$ cat src/rtl/des_pkg.sv
// Shared DES key-schedule constants: permutation tables, per-round shift counts,
// widths, and the 28-bit half-register rotation helper.
package des_pkg;

    localparam int KEY_W      = 64;
    localparam int CD_W       = 28;
    localparam int SUBKEY_W   = 48;
    localparam int NUM_ROUNDS = 16;

    typedef enum logic {
        ST_IDLE = 1'b0,
        ST_GEN  = 1'b1
    } ks_state_t;

    // PC-1: entry i names the key bit (1 = MSB) that lands in C/D position i+1.
    localparam int PC1 [0:55] = '{
        57, 49, 41, 33, 25, 17,  9,
         1, 58, 50, 42, 34, 26, 18,
        10,  2, 59, 51, 43, 35, 27,
        19, 11,  3, 60, 52, 44, 36,
        63, 55, 47, 39, 31, 23, 15,
         7, 62, 54, 46, 38, 30, 22,
        14,  6, 61, 53, 45, 37, 29,
        21, 13,  5, 28, 20, 12,  4
    };

    // PC-2: entry i names the {C,D} bit (1 = MSB) that lands in subkey position i+1.
    localparam int PC2 [0:47] = '{
        14, 17, 11, 24,  1,  5,
         3, 28, 15,  6, 21, 10,
        23, 19, 12,  4, 26,  8,
        16,  7, 27, 20, 13,  2,
        41, 52, 31, 37, 47, 55,
        30, 40, 51, 45, 33, 48,
        44, 49, 39, 56, 34, 53,
        46, 42, 50, 36, 29, 32
    };

    localparam logic [1:0] SHIFT [1:16] = '{
        2'd1, 2'd1, 2'd2, 2'd2, 2'd2, 2'd2, 2'd2, 2'd2,
        2'd1, 2'd2, 2'd2, 2'd2, 2'd2, 2'd2, 2'd2, 2'd1
    };

    // Left moves bits toward position 1 (the MSB); amt is 1 or 2.
    function automatic logic [1:CD_W] rotate_cd(input logic [1:CD_W] v,
                                                 input logic          left,
                                                 input logic [1:0]    amt);
        logic [1:CD_W] r;
        if (left) begin
            r = (amt == 2'd2) ? {v[3:CD_W], v[1:2]} : {v[2:CD_W], v[1]};
        end else begin
            r = (amt == 2'd2) ? {v[CD_W-1:CD_W], v[1:CD_W-2]} : {v[CD_W], v[1:CD_W-1]};
        end
        return r;
    endfunction

endpackage

$ cat src/rtl/des_pc2.sv
// Permuted Choice 2: selects the 48 round-key bits from the 56-bit {C,D} pair.
module des_pc2
    import des_pkg::*;
(
    input  logic [1:2*CD_W]   cd,
    output logic [1:SUBKEY_W] subkey
);

    for (genvar g = 0; g < SUBKEY_W; g++) begin : g_pc2
        assign subkey[g+1] = cd[PC2[g]];
    end

endmodule

$ cat src/rtl/des_key_schedule.sv
// Sequential DES subkey generator: loads a key, then hands out K1..K16
// (or K16..K1 for decrypt) one per valid/ready transfer.
module des_key_schedule
    import des_pkg::*;
(
    input  logic              clk,
    input  logic              rst,
    input  logic              start,
    input  logic              decrypt,
    input  logic [1:KEY_W]    key_in,
    output logic              busy,
    output logic              k_valid,
    input  logic              k_ready,
    output logic [1:SUBKEY_W] subkey,
    output logic [3:0]        round_idx,
    output logic              done,
    output ks_state_t         state
);

    // Handshake: a subkey moves when k_valid and k_ready are both high on a
    // rising edge; while k_valid is high and k_ready low, subkey and round_idx
    // hold, and k_valid never drops until its subkey has been taken.

    ks_state_t     state_q, state_d;
    logic          mode_q;
    logic [3:0]    round_q;
    logic [1:CD_W] c_q, d_q;
    logic          done_q;

    logic [1:2*CD_W] c0d0;
    logic [1:CD_W]   c0, d0;
    logic            accept, xfer, last;
    logic [4:0]      sh_idx;
    logic [1:0]      sh_amt;

    for (genvar g = 0; g < 2*CD_W; g++) begin : g_pc1
        assign c0d0[g+1] = key_in[PC1[g]];
    end

    assign c0 = c0d0[1:CD_W];
    assign d0 = c0d0[CD_W+1:2*CD_W];

    assign accept = (state_q == ST_IDLE) && start;
    assign xfer   = k_valid && k_ready;
    assign last   = (round_q == 4'(NUM_ROUNDS - 1));

    always_ff @(posedge clk) begin
        if (rst) begin
            state_q <= ST_IDLE;
        end else begin
            state_q <= state_d;
        end
    end

    always_comb begin
        state_d = state_q;
        case (state_q)
            ST_IDLE: if (start)        state_d = ST_GEN;
            ST_GEN:  if (xfer && last) state_d = ST_IDLE;
            default:                   state_d = ST_IDLE;
        endcase
    end

    // Encrypt walks forward through SHIFT; decrypt undoes the shifts in reverse,
    // starting from C0/D0 because the 16 left shifts sum to a full rotation.
    always_comb begin
        sh_idx = mode_q ? (5'd16 - {1'b0, round_q}) : ({1'b0, round_q} + 5'd2);
        if (sh_idx > 5'd16) begin
            sh_idx = 5'd16;
        end
        sh_amt = SHIFT[sh_idx];
    end

    always_ff @(posedge clk) begin
        if (rst) begin
            mode_q  <= 1'b0;
            round_q <= 4'd0;
            c_q     <= '0;
            d_q     <= '0;
            done_q  <= 1'b0;
        end else begin
            done_q <= xfer && last;
            if (accept) begin
                mode_q  <= decrypt;
                round_q <= 4'd0;
                if (decrypt) begin
                    c_q <= c0;
                    d_q <= d0;
                end else begin
                    c_q <= rotate_cd(c0, 1'b1, SHIFT[1]);
                    d_q <= rotate_cd(d0, 1'b1, SHIFT[1]);
                end
            end else if (xfer && !last) begin
                round_q <= round_q + 4'd1;
                c_q     <= rotate_cd(c_q, !mode_q, sh_amt);
                d_q     <= rotate_cd(d_q, !mode_q, sh_amt);
            end
        end
    end

    des_pc2 u_pc2 (
        .cd     ({c_q, d_q}),
        .subkey (subkey)
    );

    assign busy      = (state_q == ST_GEN);
    assign k_valid   = (state_q == ST_GEN);
    assign round_idx = round_q;
    assign done      = done_q;
    assign state     = state_q;

endmodule

$ cat config.mk
export PLATFORM = asap7
export DESIGN_NAME = des_key_schedule
export DESIGN_NICKNAME = d
export VERILOG_FILES = /design/src/rtl/des_pkg.sv /design/src/rtl/des_pc2.sv /design/src/rtl/des_key_schedule.sv
export SDC_FILE = /design/constraint.sdc
export NUM_CORES = 1
export LEC_CHECK = 0
export BUFFER_PORTS_ARGS = -buffer_cell BUFx4_ASAP7_75t_R
export CORE_MARGIN = 1.2
export CORE_UTILIZATION = 63
export CORNER = WC
export DETAILED_ROUTE_END_ITERATION = 7
export PLACE_DENSITY = 0.89
export REMOVE_ABC_BUFFERS = 1
export SETUP_SLACK_MARGIN = 2.0
export SLEW_MARGIN = 20
export SYNTH_ARGS = -nofsm -noshare
export SYNTH_HDL_FRONTEND = slang
export SYNTH_SLANG_ARGS = --single-unit
$ cat constraint.sdc
# times in ps, capacitances in fF
create_clock -name clk -period 630 [get_ports clk]
set_input_delay 63 -clock clk [delete_from_list [all_inputs] [get_ports clk]]
set_output_delay 63 -clock clk [all_outputs]
set_load 0.5 [all_outputs]
$ cat asap7_excerpts/config.mk
# From asap7/config.mk (excerpt)
# A value set with ?= is a default, which the design's own settings replace.
export DONT_USE_CELLS          = *x1p*_ASAP7* *xp*_ASAP7*
export DONT_USE_CELLS          += SDF* ICG*
export MIN_ROUTING_LAYER       ?= M2
export MIN_CLK_ROUTING_LAYER   ?= M4
export MAX_ROUTING_LAYER       ?= M7
$ cat asap7_excerpts/tech.lef
# From asap7/lef/asap7_tech_1x_201209.lef (excerpt)
LAYER M1
  TYPE ROUTING ;
  DIRECTION VERTICAL ;
  PITCH 0.036 ;
  WIDTH 0.018 ;
END M1
LAYER M2
  TYPE ROUTING ;
  DIRECTION HORIZONTAL ;
  WIDTH 0.018 ;
  PITCH 0.045 0.036 ;
END M2
LAYER M3
  TYPE ROUTING ;
  DIRECTION VERTICAL ;
  PITCH 0.036 ;
  WIDTH 0.018 ;
END M3
LAYER M4
  TYPE ROUTING ;
  DIRECTION HORIZONTAL ;
  PITCH 0.048 ;
  WIDTH 0.024 ;
END M4
LAYER M5
  TYPE ROUTING ;
  DIRECTION VERTICAL ;
  PITCH 0.048 ;
  WIDTH 0.024 ;
END M5
LAYER M6
  TYPE ROUTING ;
  DIRECTION HORIZONTAL ;
  PITCH 0.064 ;
  WIDTH 0.032 ;
END M6
LAYER M7
  TYPE ROUTING ;
  DIRECTION VERTICAL ;
  PITCH 0.064 ;
  WIDTH 0.032 ;
  TYPE ROUTING ;
  DIRECTION VERTICAL ;
END M7
# From asap7/lef/asap7sc7p5t_28_R_1x_220121a.lef (excerpt)
SITE asap7sc7p5t
  CLASS CORE ;
  SIZE 0.054 BY 0.270 ;
END asap7sc7p5t
$ cat asap7_excerpts/setRC.tcl
# From asap7/setRC.tcl (excerpt)
# kohm/um and fF/um, for estimates until the routed wires are extracted.
set_layer_rc -layer M2 -resistance 4.62311E-02 -capacitance 1.84542E-01
set_layer_rc -layer M3 -resistance 3.63251E-02 -capacitance 1.53955E-01
set_layer_rc -layer M4 -resistance 2.03083E-02 -capacitance 1.89434E-01
set_layer_rc -layer M5 -resistance 1.93005E-02 -capacitance 1.71593E-01
set_layer_rc -layer M6 -resistance 1.18619E-02 -capacitance 1.76146E-01
set_layer_rc -layer M7 -resistance 1.25311E-02 -capacitance 1.47030E-01
set_wire_rc -signal -resistance 3.23151E-02 -capacitance 1.73323E-01
set_wire_rc -clock -resistance 5.13971E-02 -capacitance 1.44549E-01
$ cat asap7_excerpts/cells.lib
/* Parts of the Liberty data used for synthesis and timing (excerpt, values as in the source).
   Cells: for some kinds of gate, the type with the most total area after synthesis of run 1. It
   also covers part of the worst setup path after synthesis of run 1. Delay tables are given for
   some arcs of that path. Of an arc's conditions, only those that set its delay on the path are
   kept. All files have the units and conditions of the first. Other cells, attributes and tables
   are omitted. */
/* asap7/lib/NLDM/asap7sc7p5t_AO_RVT_SS_nldm_211120.lib.gz */
library (asap7sc7p5t_AO_RVT_SS_nldm_211120) {
  delay_model : table_lookup;
  capacitive_load_unit (1,ff);
  leakage_power_unit : "1pW";
  time_unit : "1ps";
  voltage_unit : "1V";
  nom_temperature : 100;
  nom_voltage : 0.63;
  operating_conditions (PVT_0P63V_100C) {
    process : 1;
    temperature : 100;
    voltage : 0.63;
  }
  cell (AOI221x1_ASAP7_75t_R) {
    area : 0.20412;
    leakage_power () {
      value : 1776.63;
    }
    pin (Y) {
      direction : output;
      function : "(!A1 * !B1 * !C) + (!A1 * !B2 * !C) + (!A2 * !B1 * !C) + (!A2 * !B2 * !C)";
    }
    pin (A1) {
      direction : input;
      capacitance : 0.820883;
      rise_capacitance : 0.808829;
      fall_capacitance : 0.820883;
    }
    pin (A2) {
      direction : input;
      capacitance : 0.775728;
      rise_capacitance : 0.771825;
      fall_capacitance : 0.775728;
    }
    pin (B1) {
      direction : input;
      capacitance : 0.822134;
      rise_capacitance : 0.813827;
      fall_capacitance : 0.822134;
    }
    pin (B2) {
      direction : input;
      capacitance : 0.782233;
      rise_capacitance : 0.77932;
      fall_capacitance : 0.782233;
    }
    pin (C) {
      direction : input;
      capacitance : 0.816621;
      rise_capacitance : 0.816621;
      fall_capacitance : 0.814927;
    }
  }
}
/* asap7/lib/NLDM/asap7sc7p5t_INVBUF_RVT_SS_nldm_220122.lib.gz */
library (asap7sc7p5t_INVBUF_RVT_SS_nldm_211120) {
  lu_table_template (delay_template_7x7_x1) {
    variable_1 : input_net_transition;
    variable_2 : total_output_net_capacitance;
  }
  cell (BUFx2_ASAP7_75t_R) {
    area : 0.0729;
    leakage_power () {
      value : 1885.9;
    }
    pin (Y) {
      direction : output;
      function : "A";
    }
    pin (A) {
      direction : input;
      capacitance : 0.5065;
      rise_capacitance : 0.5065;
      fall_capacitance : 0.506375;
    }
  }
  cell (BUFx3_ASAP7_75t_R) {
    area : 0.08748;
    pin (Y) {
      direction : output;
      function : "A";
      timing () {
        related_pin : "A";
        timing_sense : positive_unate;
        timing_type : combinational;
        cell_fall (delay_template_7x7_x1) {
          index_1 ("5, 10, 20, 40, 80, 160, 320");
          index_2 ("1.44, 2.88, 5.76, 11.52, 23.04, 46.08, 92.16");
          values ( \
            "24.8193, 28.1881, 33.8516, 43.8214, 62.7618, 100.097, 174.548", \
            "26.432, 29.8185, 35.4588, 45.4512, 64.3912, 101.754, 176.216", \
            "30.0864, 33.4763, 39.1304, 49.1311, 68.0859, 105.434, 179.877", \
            "37.0392, 40.4033, 46.0787, 56.0753, 74.8951, 112.239, 186.67", \
            "47.6339, 51.3206, 57.2445, 67.4644, 86.3942, 123.388, 197.774", \
            "61.529, 65.5229, 72.0153, 82.5057, 101.724, 138.992, 212.794", \
            "79.2514, 83.8899, 91.0093, 102.165, 121.673, 158.937, 233.361" \
          );
        }
      }
    }
    pin (A) {
      direction : input;
      capacitance : 0.587707;
      rise_capacitance : 0.587656;
      fall_capacitance : 0.587707;
    }
  }
}
/* asap7/lib/NLDM/asap7sc7p5t_OA_RVT_SS_nldm_211120.lib.gz */
library (asap7sc7p5t_OA_RVT_SS_nldm_211120) {
  lu_table_template (delay_template_7x7_x1) {
    variable_1 : input_net_transition;
    variable_2 : total_output_net_capacitance;
  }
  cell (OA211x2_ASAP7_75t_R) {
    area : 0.11664;
    leakage_power () {
      value : 2244.72;
    }
    pin (Y) {
      direction : output;
      function : "(A1 * B * C) + (A2 * B * C)";
    }
    pin (A1) {
      direction : input;
      capacitance : 0.452518;
      rise_capacitance : 0.450054;
      fall_capacitance : 0.452518;
    }
    pin (A2) {
      direction : input;
      capacitance : 0.481403;
      rise_capacitance : 0.481403;
      fall_capacitance : 0.480953;
    }
    pin (B) {
      direction : input;
      capacitance : 0.364942;
      rise_capacitance : 0.364942;
      fall_capacitance : 0.359935;
    }
    pin (C) {
      direction : input;
      capacitance : 0.375156;
      rise_capacitance : 0.375156;
      fall_capacitance : 0.368269;
    }
  }
  cell (OA22x2_ASAP7_75t_R) {
    area : 0.1458;
    pin (Y) {
      direction : output;
      function : "(A1 * B1) + (A1 * B2) + (A2 * B1) + (A2 * B2)";
      timing () {
        related_pin : "B1";
        timing_sense : positive_unate;
        timing_type : combinational;
        when : "(A1 * !A2 * !B2)";
        cell_fall (delay_template_7x7_x1) {
          index_1 ("5, 10, 20, 40, 80, 160, 320");
          index_2 ("1.44, 2.88, 5.76, 11.52, 23.04, 46.08, 92.16");
          values ( \
            "39.4956, 45.1298, 54.1945, 69.6923, 98.3549, 154.419, 266.008", \
            "40.8486, 46.4798, 55.5454, 71.0362, 99.7042, 155.774, 267.361", \
            "43.3539, 48.9814, 58.0479, 73.557, 102.232, 158.284, 269.873", \
            "48.3208, 53.9415, 63.0102, 78.5252, 107.199, 163.27, 274.861", \
            "56.9201, 62.6962, 71.9088, 87.4554, 116.192, 172.246, 283.879", \
            "69.2956, 75.4676, 85.1047, 101.174, 130.163, 186.302, 297.882", \
            "86.5229, 93.304, 103.663, 120.307, 149.757, 206.036, 317.885" \
          );
        }
      }
    }
    pin (A1) {
      direction : input;
      capacitance : 0.505509;
      rise_capacitance : 0.501384;
      fall_capacitance : 0.505509;
    }
    pin (A2) {
      direction : input;
      capacitance : 0.543659;
      rise_capacitance : 0.543593;
      fall_capacitance : 0.543659;
    }
    pin (B1) {
      direction : input;
      capacitance : 0.46075;
      rise_capacitance : 0.46075;
      fall_capacitance : 0.460359;
    }
    pin (B2) {
      direction : input;
      capacitance : 0.51334;
      rise_capacitance : 0.51334;
      fall_capacitance : 0.508141;
    }
  }
}
/* asap7/lib/NLDM/asap7sc7p5t_SEQ_RVT_SS_nldm_220123.lib */
library (asap7sc7p5t_SEQ_RVT_SS_nldm_220123) {
  lu_table_template (delay_template_7x7) {
    variable_1 : input_net_transition;
    variable_2 : total_output_net_capacitance;
  }
  cell (DFFHQNx1_ASAP7_75t_R) {
    area : 0.2916;
    leakage_power () {
      value : 3148.24;
    }
    pin (QN) {
      direction : output;
      function : "IQN";
      timing () {
        related_pin : "CLK";
        timing_sense : non_unate;
        timing_type : rising_edge;
        cell_rise (delay_template_7x7) {
          index_1 ("5, 10, 20, 40, 80, 160, 320");
          index_2 ("0.72, 1.44, 2.88, 5.76, 11.52, 23.04, 46.08");
          values ( \
            "68.8935, 76.5347, 89.0468, 110.158, 148.157, 222.098, 369.315", \
            "70.7005, 78.3365, 90.8545, 111.962, 149.964, 223.905, 371.122", \
            "74.3807, 82.0118, 94.5251, 115.641, 153.635, 227.579, 374.803", \
            "81.1795, 88.81, 101.323, 122.435, 160.434, 234.392, 381.591", \
            "91.51, 99.1698, 111.686, 132.8, 170.79, 244.732, 391.961", \
            "106.218, 113.873, 126.389, 147.51, 185.513, 259.439, 406.666", \
            "126.752, 134.408, 146.944, 168.06, 206.058, 280.033, 427.459" \
          );
        }
      }
    }
    pin (CLK) {
      direction : input;
      capacitance : 0.446638;
      rise_capacitance : 0.446567;
      fall_capacitance : 0.446638;
    }
    pin (D) {
      direction : input;
      capacitance : 0.524726;
      rise_capacitance : 0.524726;
      fall_capacitance : 0.518657;
    }
    ff (IQN,IQNN) {
      clocked_on : "CLK";
      next_state : "!D";
    }
  }
}
# Word level (Yosys, flattened, before mapping)
# Memory sizes are Yosys's and may differ from the RTL's.
# Index checks and enable logic that the tools add are counted.
word_totals:
  register_bits: 63
  latchBits: 0
  ramBits: 0
  romBits: 64
  input_bits: 69
  out_inout_bits: 56
  elab_cells: 42
  mem_count: 1
mem_list:
  columns: ["memory", "depth", "width", "rd", "rd_ports_with_merged_regs", "wr", "line", "source"]
  rows:
  - ["(no name shown)", 32, 2, 1, 0, 0, "des_key_schedule.sv:71", "sh_amt = SHIFT[sh_idx];"]
op_classes:
  n_addsub: 3
  n_mul: 0
  n_div: 0
  magnitude_cmp: 2
  n_eq_ne: 2
  shift: 0
  mux: 19
  bitwise: 2
  n_reduce_logical: 7
ops:
  columns: ["operator", "count"]
  rows:
  - ["$mux W28", 12]
  - ["$mux W5", 2]
  - ["$ge A6 B6 Y1 const B", 1]
  - ["$not A5 Y6", 1]
  - ["$add A4 B2 Y5 const B", 1]
  - ["$gt A5 B5 Y1 const B", 1]
  - ["$sub A5 B4 Y5 const A", 1]
  - ["$add A4 B1 Y4 const B", 1]
  - ["$eq A4 B4 Y1 const B", 1]
  - ["$logic_and A1 B1 Y1", 4]
  - ["$mux W2", 2]
  - ["$eq A2 B2 Y1 const B", 1]
  - ["$mux W1", 2]
  - ["$pmux W1 S2", 1]
  - ["$reduce_bool A2 Y1", 1]
  - ["$reduce_or A2 Y1", 1]
  - ["$logic_not A1 Y1", 1]
  - ["$not A1 Y1", 1]

# Depth between registers and ports, before layout
# Gate-level depths: netlist of run 1.
logic_depth:
  word_depth: 13
  depth_mapped: 8
  depth_no_buf: 5

# Hierarchy
# From an unflattened synthesis of run 1, not the netlist that was laid out.
unflattened:
  hier_cells: 825
  hier_area_um2: 91.110
modules_own_cells:
  columns: ["mod", "n_inst", "cells_each", "area_each_um2", "seq_area_each_um2"]
  rows:
  - ["des_key_schedule", 1, 777, 87.611, 18.371]
  - ["des_pc2", 1, 48, 3.499, 0.000]

# Worst setup path before layout of run 1
# Ideal clock, no wire load.
synth_path:
  path_type: "register to register"
  startpoint: "register round_q[0] (netlist: round_idx[0])"
  endpoint: "register d_q[21] in the netlist's numbering"
  setup_time_ps: 29.8
  t_arrival_ps: 390.7
  required_time_ps: 600.2
  slack_ps: 209.5
  stages_incl_launch_ff: 8
  n_path_buf: 2
  synth_period_minus_slack_ps: 420.5
  path_cell_list: "DFFHQNx1 AOI211x1 BUFx3 BUFx3 OR3x1 OA21x2 OA22x2 AOI221x1"
synth_via:
  elab_chain_len: 13
  word_cells_on_any_way: 19
  cone_classes: "add/sub: 2; order compare: 1; eq/ne: 2; mux: 9; bitwise: 1; reduce/logical: 3; memory: 1"
synth_rtl:
  columns: ["item", "line", "source"]
  rows:
  - ["start: declaration", "des_key_schedule.sv:26", "logic [3:0] round_q;"]
  - ["start signal: assignment", "des_key_schedule.sv:94", "round_q <= round_q + 4'd1;"]
  - ["$sub A5 B4 Y5 / $add A4 B2 Y5 (equally long branches)", "des_key_schedule.sv:67", "sh_idx = mode_q ? (5'd16 - {1'b0, round_q}) : ({1'b0, round_q} + 5'd2);"]
  - ["$mux W5", "des_key_schedule.sv:67", null]
  - ["$gt A5 B5 Y1", "des_key_schedule.sv:68", "if (sh_idx > 5'd16) begin"]
  - ["$mux W5", "des_key_schedule.sv:68", null]
  - ["$not A5 Y6 (not written as such)", "des_key_schedule.sv:71", null]
  - ["$mem_v2 Z32 W2", null, null]
  - ["$mux W2 (not written as such) (2 in series)", "des_key_schedule.sv:71", null]
  - ["$eq A2 B2 Y1", "des_pkg.sv:50, des_pkg.sv:52", null]
  - ["$mux W28 (on tied branches)", "des_pkg.sv:50, des_pkg.sv:52", null]
  - ["$mux W28", "des_pkg.sv:49", "if (left) begin"]
  - ["$mux W28", "des_key_schedule.sv:93", "end else if (xfer && !last) begin"]
  - ["$mux W28", "des_key_schedule.sv:83", "if (accept) begin"]
  - ["end signal: assignment", "des_key_schedule.sv:91", "d_q <= rotate_cd(d0, 1'b1, SHIFT[1]);"]
  - ["end signal: assignment", "des_key_schedule.sv:96", "d_q <= rotate_cd(d_q, !mode_q, sh_amt);"]
  - ["end: declaration", "des_key_schedule.sv:27", "logic [1:CD_W] c_q, d_q;"]
# Several ways; a longest one is shown, not always the timed one. The select of a mux whose other input is x is not followed.
# A chain may end at the register's enable or synchronous reset.

# Worst setup path in the final report of run 1
layout_path:
  startpoint: "register round_q[3] (netlist: round_idx[3])"
  endpoint: "register c_q[18] in the netlist's numbering"
layout_via:
  elab_chain_len: 13
  word_cells_on_any_way: 19
  cone_classes: "add/sub: 2; order compare: 1; eq/ne: 2; mux: 9; bitwise: 1; reduce/logical: 3; memory: 1"
layout_rtl:
  columns: ["item", "line", "source"]
  rows:
  - ["$sub A5 B4 Y5 / $add A4 B2 Y5 (equally long branches)", "des_key_schedule.sv:67", null]
  - ["$mux W5", "des_key_schedule.sv:67", null]
  - ["$gt A5 B5 Y1", "des_key_schedule.sv:68", null]
  - ["$mux W5", "des_key_schedule.sv:68", null]
  - ["$not A5 Y6 (not written as such)", "des_key_schedule.sv:71", null]
  - ["$mem_v2 Z32 W2", null, null]
  - ["$mux W2 (not written as such) (2 in series)", "des_key_schedule.sv:71", null]
  - ["$eq A2 B2 Y1", "des_pkg.sv:50, des_pkg.sv:52", null]
  - ["$mux W28 (on tied branches)", "des_pkg.sv:50, des_pkg.sv:52", null]
  - ["$mux W28", "des_pkg.sv:49", null]
  - ["$mux W28", "des_key_schedule.sv:93", null]
  - ["$mux W28", "des_key_schedule.sv:83", null]
  - ["end signal: assignment", "des_key_schedule.sv:90", "c_q <= rotate_cd(c0, 1'b1, SHIFT[1]);"]
  - ["end signal: assignment", "des_key_schedule.sv:95", "c_q <= rotate_cd(c_q, !mode_q, sh_amt);"]
  - ["end: declaration", "des_key_schedule.sv:27", null]
# Several ways; a longest one is shown, not always the timed one. The select of a mux whose other input is x is not followed.

# The excerpt's cells in the synthesized netlist of run 1
synth_cell_usage:
  columns: ["cell", "count", "total_area_um2"]
  rows:
  - ["DFFHQNx1", 63, 18.371]
  - ["AOI221x1", 56, 11.431]
  - ["BUFx2", 122, 8.894]
  - ["OA211x2", 74, 8.631]
  - ["OA22x2", 31, 4.520]
  - ["BUFx3", 12, 1.050]
  - ["types not in the excerpt (22)", 471, 40.008]
  - ["all cells", 829, 92.904]

# Cell delays on the worst setup path before layout of run 1
# Ideal clock, no wire load.
synth_path_start:
  path_type: "register to register"
  launch_clk_at_ps: 0.0
synth_arcs:
  columns: ["cell", "pins", "edges", "in_slew_ps", "load_cap_fF", "cell_delay_ps"]
  rows:
  - ["DFFHQNx1", "CLK -> QN", "rise -> rise", 0.0, 3.35, 90.7]
  - ["AOI211x1", "A2 -> Y", "rise -> fall", 65.2, 3.38, 65.0]
  - ["BUFx3", "A -> Y", "fall -> fall", 85.2, 5.18, 57.0]
  - ["BUFx3", "A -> Y", "fall -> fall", 27.3, 5.11, 40.4]
  - ["OR3x1", "B -> Y", "fall -> fall", 24.5, 1.05, 49.1]
  - ["OA21x2", "B -> Y", "fall -> fall", 23.2, 0.46, 28.4]
  - ["OA22x2", "B1 -> Y", "fall -> fall", 14.5, 0.78, 39.4]
  - ["AOI221x1", "B2 -> Y", "fall -> rise", 15.6, 0.52, 20.7]
synth_capture:
  t_arrival_ps: 390.7
  required_time_ps: 600.2
  slack_ps: 209.5

==> results of run 1 <==
-- layer usage --
metal	vias to the layer above	GRT usage	wire, µm
M1	3021	-	-
M2	4246	0.254	697
M3	718	0.251	1060
M4	101	0.0404	284
M5	4	0.0346	74
M6	0	0	3
M7	-	0	0
-- per-stage QoR --
stage | utilization | power (mW) | hold slack (ps) | instances
2_1_floorplan | - | 0.198 | 56.0 | 687
3_3_place_gp | 0.687 | 0.234 | 98.6 | 918
3_5_place_dp | 0.687 | 0.236 | 101 | 918
4_1_cts | 0.701 | 0.312 | 31.1 | 933
5_1_grt | 0.701 | 0.322 | 26.9 | 933
6_report | 0.701 | 0.313 | 33.2 | 933
-- synth_stat cells (12+ instances only) --
master | number | area, µm²
BUFx2 | 122 | 8.89
AO21x1 | 114 | 9.97
INVx1 | 101 | 4.42
OA211x2 | 74 | 8.63
OR3x1 | 73 | 6.39
DFFHQNx1 | 63 | 18.4
AOI221x1 | 56 | 11.4
NAND2x1 | 51 | 4.46
OA21x2 | 41 | 4.18
OA22x2 | 31 | 4.52
AND4x1 | 26 | 2.65
AO221x1 | 26 | 3.79
BUFx3 | 12 | 1.05
NOR2x1 | 12 | 1.05
-- worst max path at each step --
stage | from | end | slack [ps]
5_1_grt | round_idx[3] | c_q[18] | 75
2_1_floorplan | round_idx[3] | c_q[17] | -465
3_5_place_dp | round_idx[3] | c_q[18] | 101
6_report | round_idx[3] | c_q[18] | 83
3_3_place_gp | round_idx[3] | c_q[25] | 100
4_1_cts | round_idx[3] | c_q[18] | 93
-- layout by cell type (no fill, tap or decap) --
cell type and n:
OR4x1 1, BUFx5 2, AND3x1 3, DFFHQNx1 60, OAI21x1 1, NOR2x1 12
BUFx24 1, AND4x1 26, OA21x2 41, AO21x1 112, AND4x2 1, OA22x2 31
OR5x1 1, AO21x2 2, OA211x2 74, AND2x2 2, BUFx6f 4, INVx3 2
AOI211x1 3, BUFx4 124, INVx2 2, BUFx10 1, BUFx4f 2, OR2x2 2
BUFx3 3, NOR2x2 1, DFFHQNx2 3, OR3x1 73, AOI21x1 1, INVx1 101
BUFx2 20, AOI221x1 56, AO221x1 26, NAND2x1 51
-- final cells by class --
type | count | area (µm²)
Multi-Input combinational cell | 520 | 59.0
Fill cell | 778 | 43.0
Sequential cell | 63 | 18.4
Timing Repair Buffer | 143 | 14.2
Inverter | 104 | 4.61
Tap cell | 88 | 2.57
Clock buffer | 14 | 1.87
Clock inverter | 1 | 0.0729
-- state kept, by name (all words and copies together), names as in the netlist --
register / cells
busy: 1
done: 1
mode_q: 1
d_q: 28
c_q: 28
round_idx: 4
-- critical path, cell delays in order (launching register included) --
cell      delay [ps]
DFFHQNx2         148
AOI211x1          83
BUFx2            101
OR3x1             68
OA21x2            30
OA211x2           49
AOI221x1          26
-- kinds of logic (layout without fill, tap and decap cells) --
logic type	Yosys count	in the layout	share of synthesized area
buffers and inverters	246	262	0.168
DFF	63	63	0.198
and+or+nand+nor	173	173	0.168
AOI/OAI and AO/OA	347	347	0.466
-- where the power goes --
group	total [mW]	switching (mW)	internal [mW]
Combinational	0.112	0.0471	0.0642
Clock	0.0785	0.0346	0.0438
Sequential	0.122	0.0164	0.105
==> reports/results.ini, run 1 <==
[worst_setup_path]
cp.required_ps = 697
crit_arrival_ps = 614
r2r_start = round_idx[3]
worst-path-max-fanout = 35
crit_path_end_kind = register
regToRegSetupSlack_ps = 83
critical_path_class = register to register
worstSetupStartpointType = register
r2r_cells = 6
r2r-end = c_q[18]

[finish]
syn_to_final_growth_pct = 8.38
diodes = 0
nets = 910
layout-drive-gt1-share = 0.376
final_area_um2 = 101

[yosys]
ys_warn_count = 1
avgSynthCellArea_um2 = 0.112
ys_ff_latch = 63
ys_types = 28
async_flop_share = 0
netlist_instances = 829
synth_ff_type = DFFHQNx1
synth.cell_area_um2 = 92.9
ys_seq_area_frac = 0.198

[clock_network]
cts_resized = 0
clock_latency_ps = 95
cts_buffer_depth = 2
cts_buffers = 9
cts_hold_buf = 0
cts_root_buf = BUFx4
cts_tree = built
cts-htree-levels = 3
cts.sinks = 63
path_clk_slew_ps = 31
cts_setup_buffers = 0

[placement]
numPortBuffers = 116
dpl.hpwl_um = 1430
gp_congestion = 0.556
placed_cell_area_um2 = 98.8
place_ws_ps = 101

[sta]
period_needed_ps = 547
max-slew-margin-rel = 0.218
setup_viol = 0
hold_viol_final = 0
period_share = 0.868
maxSlewViolCount = 0
setup_tns_ps = 0
finalClockSkew_ps = 5.80
worst_pin_slew_ps = 250
fmax_ghz = 1.83
rsz0062_at_grt = no
worst_slack_ps = 82.9

[detailed_routing]
drtPass1Iterations = 4
routed_wl_um = 2120
vias = 8090
drc = 0
ant_nets = 0
avgViaCountPerCell = 8.67
drtIter0Drc = 259
drt-wirelength-per-cell_um = 2.27

[worst_hold_path]
whs_path_depth = 2
hp-class = input port to register
holdPathEnd = busy
holdCritStartpoint = start

[die]
fp-row-count = 44
ioPinCount = 125
dieHeight_um = 14.5
chipWidth_um = 14.5
die-area_um2 = 211
start_util = 0.647
core_area_um2 = 144

[power_and_ir_drop]
pwr_density_cell_nw_per_um2 = 3110
vdd_drop_max_mv = 1.38
leakagePower_nw = 1240

[outcome]
outcome = complete, no violations

[global_route]
grt_pass1_vias = 7369
grt_max_degree = 83
grt-ovfl-total = 0
grtUsageTotal = 0.120
grt_pass1_wl_um = 3410

[run]
cap_violations = 0

No activity file was read; power rests on OpenSTA's default activity.
==> run 2, diff against run 1 <==
Settings changed: PLACE_DENSITY 0.89 to 0.95.
==> run 2 against run 1 <==
Effect of this change:
- first-iteration DRC count increased by 17%
- critical path type unchanged
- final cell count down 0.11%
- clock power is 20% lower
- fmax rose by 7.1%
==> reports/results.ini, run 2 (synthesis gave the netlist of run 1 again) <==
[outcome]
outcome = complete, no violations  ; unchanged

[sta]
rsz0062_at_grt = no  ; unchanged
setup_viol = 0  ; unchanged
finalClockSkew_ps = 5.73  ; was 5.80 ps
worst_slack_ps = 119  ; was 82.9 ps
worst_pin_slew_ps = 252  ; was 250 ps
period_share = 0.811  ; was 0.868
period_needed_ps = 511  ; was 547 ps
hold_viol_final = 0  ; unchanged
max-slew-margin-rel = 0.213  ; was 0.218
timing.hold.ws_ps = 33.5  ; was 33.2 ps
maxSlewViolCount = 0  ; unchanged
setup_tns_ps = 0  ; unchanged
fmax_ghz = 1.96  ; was 1.83 GHz

[die]
start_util = 0.647  ; unchanged
fp-row-count = 44  ; unchanged
ioPinCount = 125  ; unchanged
core_area_um2 = 144  ; unchanged
dieHeight_um = 14.5  ; unchanged
chipWidth_um = 14.5  ; unchanged
die-area_um2 = 211  ; unchanged

[clock_network]
cts_buffer_depth = 2  ; unchanged
cts_setup_buffers = 0  ; unchanged
cts_resized = 0  ; unchanged
cts.sinks = 63  ; unchanged
cts_tree = built  ; unchanged
cts_buffers = 9  ; unchanged
cts_hold_buf = 0  ; unchanged
path_clk_slew_ps = 30  ; was 31 ps
cts-htree-levels = 3  ; unchanged
cts_root_buf = BUFx4  ; unchanged
clock_latency_ps = 93  ; was 95 ps

[detailed_routing]
wl_m2_um = 687  ; was 697 µm
wl_m3_um = 1000  ; was 1060 µm
drtPass1Iterations = 4  ; unchanged
routed_wl_um = 2060  ; was 2120 µm
drt-wirelength-per-cell_um = 2.21  ; was 2.27 µm
ant_nets = 0  ; unchanged
drc = 0  ; unchanged
route.m4.wl_um = 299  ; was 284 µm
vias = 7951  ; was 8090
drtIter0Drc = 304  ; was 259
avgViaCountPerCell = 8.53  ; was 8.67

[worst_setup_path]
critical_path_class = register to register  ; unchanged
crit_path_end_kind = register  ; unchanged
crit_slowest_cell = DFFHQNx2  ; unchanged
worstSetupStartpointType = register  ; unchanged
crit_arrival_ps = 577  ; was 614 ps
slowest_delay_ps = 135  ; was 148 ps
worst-path-max-fanout = 26  ; was 35
cp.required_ps = 696  ; was 697 ps
worstPathCellList = AOI211x1 > OR2x2 > BUFx2 > OR3x1 > OA211x2 > AOI221x1  ; was AOI211x1 > BUFx2 > OR3x1 > OA21x2 > OA211x2 > AOI221x1

[placement]
place_ws_ps = 132  ; was 101 ps
dpl.hpwl_um = 1360  ; was 1430 µm
gp_congestion = 0.557  ; was 0.556
numPortBuffers = 116  ; unchanged
placed_cell_area_um2 = 98.5  ; was 98.8 µm²

[finish]
multi_input_area_um2 = 58.9  ; was 59.0 µm²
layout-drive-gt1-share = 0.374  ; was 0.376
diodes = 0  ; unchanged
seq_area_um2 = 18.4  ; unchanged
fin_util = 0.699  ; was 0.701
nets = 909  ; was 910
syn_to_final_growth_pct = 8.05  ; was 8.38%
n_fill_cell = 722  ; was 778
final_cell_mix = BUFx4, AO21x1, INVx1  ; unchanged
final_area_um2 = 100  ; was 101 µm²
layout_commonest_cell = BUFx4  ; unchanged

[global_route]
grt-ovfl-total = 0  ; unchanged
grt_pass1_wl_um = 3330  ; was 3410 µm
grt_max_degree = 77  ; was 83
grtUsageTotal = 0.117  ; was 0.120
grt_pass1_vias = 7031  ; was 7369

[run]
cap_violations = 0  ; unchanged

[power_and_ir_drop]
pwr_density_cell_nw_per_um2 = 2960  ; was 3110 nW/µm²
leakagePower_nw = 1240  ; about the same
vdd_drop_max_mv = 1.03  ; was 1.38 mV

[worst_hold_path]
hp-class = input port to register  ; unchanged

## run 2: cell types whose count changed in the layout (fill, tap and decap cells not counted), sizes merged
cell,before,now
INV,105,104
## run 2: layout make-up
type,count,area share
inverter,104,0.0459
timing repair buffer,142,0.143
clock buffer,15,0.0148
tap,88,0.0256
multi-input combinational,520,0.587
sequential,63,0.183
## run 2: metrics by stage
step	std cells	power, mW
after detailed placement	915	0.236
after CTS	930	0.296
after floorplan	687	0.198
final	932	0.297
after global placement	915	0.235
after global routing	932	0.306
## run 2: metal layers
layer / GRT usage / part of all wire / vias to the layer above
M1: - / - / 3020
M2: 0.267 / 0.33 / 4155
M3: 0.232 / 0.49 / 689
M4: 0.0393 / 0.15 / 87
M5: 0.0275 / 0.032 / 0
M6: 0 / 0 / 0
M7: 0 / 0 / -
## run 2: final timing paths
| kind | to | slack [ps] | startpoint | depth (start not counted) |
|---|---|---|---|---|
| setup / recovery | d_q[10] | 119 | round_idx[3] | 6 |
| hold / removal | busy | 33 | start | 2 |
| setup reg to reg | d_q[10] | 119 | round_idx[3] | 6 |
| hold reg to reg | c_q[9] | 101 | c_q[9] | 1 |
## run 2: where the power goes
| group | leakage [nW] | switching, mW | internal [mW] | total, mW |
|---|---|---|---|---|
| Combinational | 1040 | 0.0467 | 0.0646 | 0.112 |
| Clock | 23.3 | 0.0322 | 0.0303 | 0.0625 |
| Sequential | 178 | 0.0163 | 0.106 | 0.122 |
## run 2: worst max-delay path, delay by kind of cell, from the launching register on
family          cells  cell delay [ps]
compound gates      3              154
buf+inv             1               75
flops               1              135
simple gates        2              114
==> run 3, diff against run 2 <==
Settings changed: CORE_UTILIZATION 63 to 53, PLACE_DENSITY 0.95 to 0.9.
Clock period 630 ps to 415 ps, I/O delays scaled along.
==> run 3 against run 2 <==
Effect of this change:
- the flow now finishes with violations (negative setup slack)
- critical endpoint is now d_q[11]
- sequential share of layout area shrank 1.0 points
- hold slack got worse by 27 ps
- final cell count rose by 5.8%
- power grew 59%
==> reports/results.ini, run 3 (synthesis gave the netlist of run 1 again) <==
[sta]
setup_viol = 56  ; was 0
worst_slack_ps = -29.5  ; was 119 ps
finalClockSkew_ps = 6.05  ; was 5.73 ps
hold_viol_final = 0  ; unchanged
period_needed_ps = 444  ; was 511 ps
setup_tns_ps = -1094  ; was 0 ps
timing.hold.ws_ps = 6.02  ; was 33.5 ps
fmax_ghz = 2.25  ; was 1.96 GHz
worst_pin_slew_ps = 135  ; was 252 ps
period_share = 1.07  ; was 0.811
maxSlewViolCount = 0  ; unchanged
rsz0062_at_grt = yes  ; was no
max-slew-margin-rel = 0.579  ; was 0.213

[worst_setup_path]
worstPathCellList = BUFx3 > AND4x2 > NOR2x2 > BUFx12f > OR3x1 > OA211x2 > AOI221x1  ; was AOI211x1 > OR2x2 > BUFx2 > OR3x1 > OA211x2 > AOI221x1
cp.required_ps = 482  ; was 696 ps
worst-path-max-fanout = 24  ; was 26
r2r_cells = 7  ; was 6
r2r_start = round_idx[0]  ; was round_idx[3]
crit_arrival_ps = 511  ; was 577 ps
regToRegSetupSlack_ps = -29  ; was 119 ps
r2r-end = d_q[11]  ; was d_q[10]
worstSetupStartpointType = register  ; unchanged
crit_path_end_kind = register  ; unchanged
crit_slowest_cell = DFFHQNx2  ; unchanged
critical_path_class = register to register  ; unchanged
slowest_delay_ps = 98  ; was 135 ps

[outcome]
outcome = finished, violations left  ; was complete, no violations
violations = negative setup slack

[run]
cap_violations = 0  ; unchanged

[detailed_routing]
drtIter0Drc = 249  ; was 304
vias = 8286  ; was 7951
drtPass1Iterations = 6  ; was 4
drt-wirelength-per-cell_um = 2.31  ; was 2.21 µm
ant_nets = 0  ; unchanged
drc = 0  ; unchanged
avgViaCountPerCell = 8.40  ; was 8.53
routed_wl_um = 2280  ; was 2060 µm

[global_route]
grt_pass1_wl_um = 3520  ; was 3330 µm
grt_pass1_vias = 7208  ; was 7031
grt_max_degree = 36  ; was 77
grt-ovfl-total = 0  ; unchanged
grtUsageTotal = 0.108  ; was 0.117

[clock_network]
cts_root_buf = BUFx4  ; unchanged
path_clk_slew_ps = 35  ; was 30 ps
cts_buffer_depth = 2  ; unchanged
cts_buffers = 9  ; unchanged
cts_tree = built  ; unchanged
clock_latency_ps = 93  ; about the same
cts-htree-levels = 3  ; unchanged
cts_hold_buf = 0  ; unchanged
cts.sinks = 63  ; unchanged

[finish]
multi_input_area_um2 = 59.1  ; was 58.9 µm²
diodes = 0  ; unchanged
seq_area_um2 = 18.4  ; about the same
fin_util = 0.623  ; was 0.699
n_fill_cell = 835  ; was 722
layout_commonest_cell = BUFx4  ; unchanged
final_area_um2 = 106  ; was 100 µm²
nets = 954  ; was 909
layout-drive-gt1-share = 0.410  ; was 0.374
syn_to_final_growth_pct = 14.6  ; was 8.05%
final_cell_mix = BUFx4, AO21x1, INVx1  ; unchanged

[power_and_ir_drop]
comb_power_share = 0.387  ; was 0.378
pwr-share-seq = 0.391  ; was 0.411
pwr_density_cell_nw_per_um2 = 4430  ; was 2960 nW/µm²
p_switching_mw = 0.155  ; was 0.0952 mW
p_sw_frac = 0.328  ; was 0.321
clkPwrFrac = 0.222  ; was 0.211
leakagePower_nw = 1400  ; was 1240 nW
vdd_drop_max_mv = 1.61  ; was 1.03 mV
intPower_mw = 0.316  ; was 0.200 mW

[worst_hold_path]
holdPathEnd = c_q[6]  ; was busy
whs_path_depth = 2  ; unchanged
hp-class = input port to register  ; unchanged
holdCritStartpoint = rst  ; was start

[placement]
dpl.hpwl_um = 1540  ; was 1360 µm
placed_cell_area_um2 = 103  ; was 98.5 µm²
numPortBuffers = 116  ; unchanged
gp_congestion = 0.565  ; was 0.557

[die]
start_util = 0.544  ; was 0.647
ioPinCount = 125  ; unchanged
die-area_um2 = 245  ; was 211 µm²
dieHeight_um = 15.6  ; was 14.5 µm
core_area_um2 = 171  ; was 144 µm²
chipWidth_um = 15.6  ; was 14.5 µm
fp-row-count = 48  ; was 44

run 3: cell count changes in the layout (fill, tap and decap cells not counted), sizes merged:
cell / delta
BUF: +44
INV: +2
run 3: final cells by class:
cell class / count / area share
Sequential cell: 63 / 0.173
Inverter: 104 / 0.0433
Clock buffer: 14 / 0.0141
Multi-Input combinational cell: 520 / 0.555
Tap cell: 96 / 0.0263
Clock inverter: 2 / 0.00137
Timing Repair Buffer: 187 / 0.187
run 3: how the worst max path moves through the flow:
stage                            start      end  slack, ps  cells past startpoint
final                     round_idx[0]  d_q[11]        -29                      7
after global routing      round_idx[2]  d_q[20]        -38                      6
after CTS                 round_idx[0]  c_q[23]        -20                      7
after detailed placement  round_idx[0]  d_q[12]        -26                      7
after global placement    round_idx[0]  d_q[12]        -19                      7
after floorplan           round_idx[3]  c_q[17]       -680                      5
run 3: timing repair:
action,in CTS,in global routing
pin swaps,5,1
setup endpoints to repair,56,57
setup buffers,5,1
gates resized for setup,31,6
gates cloned,4,0
run 3: layer usage:
metal | wire (µm) | track usage | part of all wire
M7 | 0 | 0 | 0
M6 | 0 | 0 | 0
M5 | 79 | 0.0304 | 0.035
M4 | 318 | 0.0278 | 0.14
M3 | 1100 | 0.214 | 0.49
M2 | 772 | 0.254 | 0.34
run 3: through the flow:
stage / total power, mW / worst slack (ps) / cells
6_report: 0.472 / -29.5 / 986
5_1_grt: 0.485 / -38.3 / 986
4_1_cts: 0.469 / -19.9 / 985
3_5_place_dp: 0.365 / -25.7 / 960
3_3_place_gp: 0.363 / -19.5 / 960
2_1_floorplan: 0.300 / -680 / 687
run 3: critical path, delay by kind of cell (launching register included):
| kind | cells | cell delay [ps] |
|---|---|---|
| AND/OR/NAND/NOR | 3 | 153 |
| buffers and inverters | 2 | 81 |
| flip-flops | 1 | 98 |
| AO/OA/AOI/OAI | 2 | 79 |
run 3: power groups by stage:
| stage | combinational [mW] | sequential [mW] | clock [mW] |
|---|---|---|---|
| after global placement | 0.174 | 0.188 | 0 |
| final | 0.183 | 0.184 | 0.105 |
| after CTS | 0.182 | 0.184 | 0.104 |
| after detailed placement | 0.176 | 0.189 | 0 |
| after global routing | 0.190 | 0.186 | 0.109 |
| after floorplan | 0.115 | 0.186 | 0 |
